==> src/rtl/orsram_bank_ctrl.sv <==
// Bank of single-port SRAMs with a zero-fill clear engine and per-bank read pipelines.
// Bank traffic is accepted only in READY; requests during a clear are reported on req_drop.
module orsram_bank_ctrl #(
    parameter int unsigned NUM_BANK = 4,
    parameter int unsigned DATA_W   = 8,
    parameter int unsigned ADDR_W   = 7,
    parameter bit          OUT_REG  = 1'b1
) (
    input  logic                         clk,
    input  logic                         rst,
    input  logic                         clr_start,
    output logic                         busy,
    input  logic [NUM_BANK-1:0]          req,
    input  logic [NUM_BANK-1:0]          we,
    input  logic [NUM_BANK*ADDR_W-1:0]   addr,
    input  logic [NUM_BANK*DATA_W-1:0]   wdata,
    output logic [NUM_BANK-1:0]          rvalid,
    output logic [NUM_BANK*DATA_W-1:0]   rdata,
    output logic [NUM_BANK-1:0]          req_drop
);

    localparam int unsigned DEPTH = 2 ** ADDR_W;

    typedef enum logic {
        CLEAR,
        READY
    } state_t;

    state_t            state, state_n;
    logic [ADDR_W-1:0] clr_cnt, clr_cnt_n;

    always_ff @(posedge clk or posedge rst) begin
        if (rst) begin
            state   <= CLEAR;
            clr_cnt <= '0;
        end else begin
            state   <= state_n;
            clr_cnt <= clr_cnt_n;
        end
    end

    always_comb begin
        state_n   = state;
        clr_cnt_n = clr_cnt;
        busy      = (state == CLEAR);
        case (state)
            CLEAR: begin
                if (clr_cnt == ADDR_W'(DEPTH - 1)) begin
                    state_n   = READY;
                    clr_cnt_n = '0;
                end else begin
                    clr_cnt_n = clr_cnt + ADDR_W'(1);
                end
            end
            READY: begin
                if (clr_start) state_n = CLEAR;
            end
            default: state_n = CLEAR;
        endcase
    end

    for (genvar i = 0; i < int'(NUM_BANK); i++) begin : g_bank
        logic [DATA_W-1:0] mem [DEPTH];
        logic [ADDR_W-1:0] bank_addr;
        logic [DATA_W-1:0] bank_wdata;
        logic              rd_en, wr_en;
        logic              valid_q;
        logic [DATA_W-1:0] data_q;
        logic              drop_q;

        assign bank_addr  = addr[(i+1)*ADDR_W-1 -: ADDR_W];
        assign bank_wdata = wdata[(i+1)*DATA_W-1 -: DATA_W];
        assign rd_en      = (state == READY) && req[i] && !we[i];
        assign wr_en      = (state == READY) && req[i] && we[i];

        always_ff @(posedge clk) begin
            if (state == CLEAR) begin
                mem[clr_cnt] <= '0;
            end else if (wr_en) begin
                mem[bank_addr] <= bank_wdata;
            end
        end

        // Read data is captured at the issue edge, so a clear starting later cannot corrupt it.
        if (OUT_REG) begin : g_oreg
            logic              v1;
            logic [DATA_W-1:0] d1;

            always_ff @(posedge clk or posedge rst) begin
                if (rst) begin
                    v1      <= 1'b0;
                    d1      <= '0;
                    valid_q <= 1'b0;
                    data_q  <= '0;
                end else begin
                    v1      <= rd_en;
                    valid_q <= v1;
                    if (rd_en) d1     <= mem[bank_addr];
                    if (v1)    data_q <= d1;
                end
            end
        end else begin : g_noreg
            always_ff @(posedge clk or posedge rst) begin
                if (rst) begin
                    valid_q <= 1'b0;
                    data_q  <= '0;
                end else begin
                    valid_q <= rd_en;
                    if (rd_en) data_q <= mem[bank_addr];
                end
            end
        end

        always_ff @(posedge clk or posedge rst) begin
            if (rst) drop_q <= 1'b0;
            else     drop_q <= (state == CLEAR) && req[i];
        end

        assign rvalid[i]                      = valid_q;
        assign rdata[(i+1)*DATA_W-1 -: DATA_W] = data_q;
        assign req_drop[i]                    = drop_q;
    end

endmodule
==> config.mk <==
export PLATFORM = ihp-sg13g2
export DESIGN_NAME = orsram_bank_ctrl
export DESIGN_NICKNAME = d
export VERILOG_FILES = /design/src/rtl/orsram_bank_ctrl.sv
export SDC_FILE = /design/constraint.sdc
export NUM_CORES = 2
export LEC_CHECK = 0
export BUFFER_PORTS_ARGS = -buffer_cell sg13g2_buf_2
export CORE_MARGIN = 20
export CORE_UTILIZATION = 23
export CTS_CLUSTER_SIZE = 6
export DETAILED_ROUTE_END_ITERATION = 10
export SYNTH_ARGS = -nofsm -noshare
export SYNTH_HDL_FRONTEND = slang
export SYNTH_SLANG_ARGS = --single-unit
==> constraint.sdc <==
create_clock -name clk -period 1.7 [get_ports clk]
set_input_delay 0 -clock clk [delete_from_list [all_inputs] [get_ports clk]]
set_output_delay 0 -clock clk [all_outputs]
set_load 0.05 [all_outputs]
Yosys cells after proc, flatten, opt, wreduce, memory -nomap -nowiden
Memories as Yosys holds them, arrays and structs flattened. A register that Yosys moved wholly into a read port is not among the register bits.
Cells that the tools add are included.
Widths: inputs -> output; s select.

cells by class
  equal/unequal tests = 1
  muxes and demuxes = 29
  bitwise logic cells = 1
  reductions and logical operators = 24
  $add $sub $neg = 1

operator list
  cell                 count
  $mux 7               5
  $mux 8               4
  $reduce_or 8->1      4
  $mux 1               19
  $logic_and 1x1->1    16
  $add 7x1->7 const B  1
  $eq 7x7->1 const B   1
  $logic_not 1->1      4
  $pmux 1 s2           1
  $not 1->1            1

storage, ports and cells
  RAM bits = 4096
  bits in registers = 52
  logic and storage cells = 78
  bits of input ports = 71
  memories kept = 4
  output and inout port bits = 41

memory list
  name           depth  bits a word  read ports  clocked after Yosys merged registers in  wr ports  RTL line  RTL
  g_bank[0].mem  128    8            1           1                                        1         63        logic [DATA_W-1:0] mem [DEPTH];
  g_bank[1].mem  128    8            1           1                                        1         63
  g_bank[2].mem  128    8            1           1                                        1         63
  g_bank[3].mem  128    8            1           1                                        1         63

Depth between registers and ports, before layout
  depth after elaboration = 7
  depth in mapped cells = 15
  mapped depth without buffers = 8

Least setup slack after synthesis
OpenSTA, ideal clock, no wires.

  path type = register to register
  start = reg state
  end = mem g_bank[1].mem[98][7]
  arrival time = 1346 ps
  library setup time = 128 ps
  data required time = 1572 ps
  cell stages (with the launch flop) = 15
  buffers on the path = 8
  period minus slack after synthesis = 1475 ps
  setup slack = 225 ps
  path through = dfrbpq_1 > buf_8 > buf_16 > and3_2 > buf_16 > mux2_1 > buf_4 > inv_4 > and2_2 > buf_16 > buf_16 > nand2_2 > buf_8 > buf_16 > o21ai_1

on the way
  longest elaborated chain between the ends = 7
  elaborated cells on any way between the ends = 10
  classes of those cells = mux (7); reduce/logical (3)

ends and longest elaborated chain
  what                                      RTL line  RTL
  from (decl)                               29        state_t state, state_n;
  from (signal assigned)                    37        state <= state_n;
  $logic_and 1x1->1 (2 in series)           74        assign wr_en = (state == READY) && req[i] && we[i];
  $mux 1                                    79        end else if (wr_en) begin
  $mux 1                                    77        if (state == CLEAR) begin
  $mux 1 (not written as such)              80        mem[bank_addr] <= bank_wdata;
  $reduce_or 8->1 (no line)                 -
  $mux 8 (no line) (tied with other cells)  -
  to (decl)                                 63

Parallel ways exist; a longest one is shown, timed or not.

==> impl_results.md <==
- Outcome: complete, but fails checks
- Failing checks: fanout limit, setup timing
- Crit Path Max Fanout: 8
- Synth area leader: dfrbpq_1
- Fmax: 0.4964 GHz
- Vias in the first global route: 145,300
- First DRT Iteration DRCs: 7,951
- Fin crit share: 1.185
- Std-Cell Core Area: 1.608 mm2
- Setup Viol. Count Final: 1,755
- GP Congestion: 0.4739
- XOR/XNOR Fraction of Synth Area: 0.0002738
- Design area: 0.4735 mm2
- Antenna-violating nets left: 0
- RSZ-0062 raised after global routing: true
- Synth Instances: 15,960
- Min Tclk post-route: 2.014 ns
- Max-fanout violation count: 4
- Clk sinks: 4,180
- Cell family with most CP delay: buffers and inverters
- H-tree level count: 7
- Commonest cells in the netlist: dfrbpq_1 (4,180), nand2_1 (2,766), o21ai_1 (2,670)
- Setup CP Type: primary input to flip-flop
- WP buf/inv: 7
- Post-synthesis mux area share: 0.1981
- CTS tree: built
- Startpoint types: primary input
- Compound-Gate Fraction of Synth Area: 0.07532
- Count leader, synth: dfrbpq_1
- Crit path cell chain: dlygate4sd3_1, dlygate4sd3_1, buf_2, inv_1, buf_8, buf_8, mux4_1, nand3_1, nand3_1, nand2b_1, nand3_1, dlygate4sd3_1
- DIE AREA: 1.717 mm2
- Mapped Area: 0.3712 mm2
- Fillers: 102,000
- Main combinational cell family by area after synthesis: multiplexers
- Max-Slew Margin vs Limit: 0.7935
- Clk_skew: 0.07053 ns
- Total GRT Usage: 0.06288
- Simple-Gate Fraction of Synth Area: 0.08464
- Seq cells post-synth: 4,180
- Post-synthesis sequential area ratio: 0.5517
- Leak pwr: 74,810 nW
- Fraction of layout cells with a size suffix above 1: 0.1916
- Top-area cell type share of the netlist area: 0.5517
- Reg clk slew, reported paths: 0.02 ns
- Hpwl dp: 663,400 um
- Primary FF master, synth: dfrbpq_1
- Critical path's largest stage delay: 0.49 ns
- Vias per cell: 6.085
- Ys Warns: 1
- Tightest Pin Transition: 0.5178 ns
- Power Total: 274.6 mW
- Placed Area: 0.4203 mm2
- I/O Buffers: 111
- First-pass GRT wire length: 1,233,000 um
- Synthesized area per cell: 23.25 um2
- Setup crit end kind: flip-flop
- Largest cells by area after synthesis: dfrbpq_1 (55%), mux4_1 (11%), mux2_1 (8.6%), o21ai_1 (6.5%), nand2_1 (5.4%)
- Antenna violations before repair: 14
- Power Density: 580.0 mW/mm2
- WP data arrival: 2.52 ns
- Detailed Route WL: 870,800 um
- I/O pins: 112
- Root Driver: buf_16
- Total congestion overflow: 0
- Levels on crit path: 12
- Detailed-route wire length per cell: 37.85 um
- DR vias: 140,000
- Layout area overhead: 27.57%
- Setup TNS: -104.30 ns
- Crit-path slowest cell: dlygate4sd3_1
- DR pass1 iterations: 5
- # Taps: 0
- Final WS setup: -0.3144 ns
- Initial Utilization: 0.2308
- Hold Crit Class: flip-flop to flip-flop
- Max Cap Viol: 0
- # nets final: 23,010
- Worst hold stages: 2
- Row count: 335
- Worst Reg2Reg Path Length in Cells: 13
- Die width: 1310 um
- Num CTS Buffers: 894
- Skew-Pair Late Insertion Delay: 0.62 ns
- Final hold violation count: 0
- Remaining DRCs: 0
- Worst Path Required: 2.20 ns
- Die Y: 1310 um
- Worst vdd ir: 38.18 mV
- CTS max path bufs: 5
- Yosys cell types: 43
- Flop2flop setup slack: -0.27 ns
- Largest net degree at the start of global routing: 17
- Slew Viols, Final: 0
repair_timing:
item | 4_1_cts | 5_1_grt
setup endpoints to repair | 3911 | 3191
hold buffers | 115 | 14
pin swaps | 50 | 143
endpoints found under the hold margin | 4177 | 128
resized for setup | 241 | 560
setup buffers | 68 | 216
cloned | 0 | 0
state kept, by name, indices dropped and copies added (netlist names):
| name | cells |
|---|---|
| g_bank.data_q | 32 |
| g_bank.valid_q | 4 |
| g_bank.g_oreg.v1 | 4 |
| g_bank.g_oreg.d1 | 32 |
| state | 1 |
| g_bank.drop_q | 4 |
| g_bank.mem | 4096 |
| clr_cnt | 7 |
worst register-to-register path, stage by stage (launching register included):
cell and delay, ns:
dfrbpq_2 0.21, buf_8 0.09, buf_16 0.08, nand3_1 0.17
buf_2 0.13, buf_8 0.09, o21ai_1 0.21, nand2_2 0.13
buf_8 0.12, buf_16 0.08, nor2_2 0.06, buf_8 0.09
buf_1 0.22, mux2_1 0.22
stage by stage:
step / hold slack [ns] / utilization / setup slack [ns] / std cells
2_1_floorplan: 0.07382 / - / 0.03745 / 20060
3_3_place_gp: 0.2626 / 0.2613 / -0.3912 / 21640
3_5_place_dp: 0.2628 / 0.2614 / -0.5254 / 21650
4_1_cts: 0.004113 / 0.2907 / -0.1771 / 22780
5_1_grt: 0.01263 / 0.2944 / -0.2987 / 23000
6_report: 0.2776 / 0.2944 / -0.3144 / 23000
cell families after synthesis:
family	after synthesis
buf+inv	1973
flops	4180
other cells	1
xor+xnor	7
compound gates	3001
mux	2851
simple gates	3950
layout by cell type, fill, tap and decap left out, drive strengths merged:
cell type / n
a21o: 11
a21oi: 126
a221oi: 63
a22oi: 131
and2: 85
and3: 4
and4: 3
antennanp: 3
buf: 4735
dfrbpq: 4180
dlygate4sd3: 129
inv: 51
mux2: 1758
mux4: 1093
nand2: 3028
nand2b: 125
nand3: 72
nand3b: 2
nand4: 27
nor2: 295
nor2b: 175
nor3: 61
nor4: 29
o21ai: 2670
or2: 40
or3: 2
or4: 2
tiehi: 4096
xnor2: 6
xor2: 1
worst paths after layout:
check	from	endpoint
worst max-delay path	addr[10]	g_bank[1].g_oreg.d1[3]$_DFFE_PP0P_
worst min-delay path	g_bank[3].mem[88][7]$_DFFE_PP_	g_bank[3].mem[88][7]$_DFFE_PP_
worst max register to register	state$_DFF_PP0_	g_bank[1].mem[101][3]$_DFFE_PP_
worst min register to register	g_bank[3].mem[88][7]$_DFFE_PP_	g_bank[3].mem[88][7]$_DFFE_PP_
max in group asynchronous	rst	g_bank[0].g_oreg.d1[1]$_DFFE_PP0P_
min in group asynchronous	rst	g_bank[1].g_oreg.d1[4]$_DFFE_PP0P_
power by group:
part,internal [mW],switching [mW]
logic,11.8,11.9
clock network,81.2,35.7
registers,134,0.250
routing by layer:
| metal | GRT usage | wire length, um | vias up |
|---|---|---|---|
| Metal1 | - | - | 70580 |
| Metal2 | 0.1434 | 437600 | 66330 |
| Metal3 | 0.1084 | 403300 | 2964 |
| Metal4 | 0.002260 | 28150 | 110 |
| Metal5 | 0.0002519 | 1708 | - |
final cells by class:
cell class                 count  area (um2)  share of cell area
sequential                  4180      204800              0.4325
antenna                        3       16.33          0.00003449
tie                         4096       29730             0.06278
clock buffer                 951       43140             0.09110
inverter                      49       299.4           0.0006323
timing repair buffer        3913       61410              0.1297
clock inverter                 2       10.89          0.00002299
multi-input combinational   9809      134100              0.2832
(Power assumes the default switching activity.)
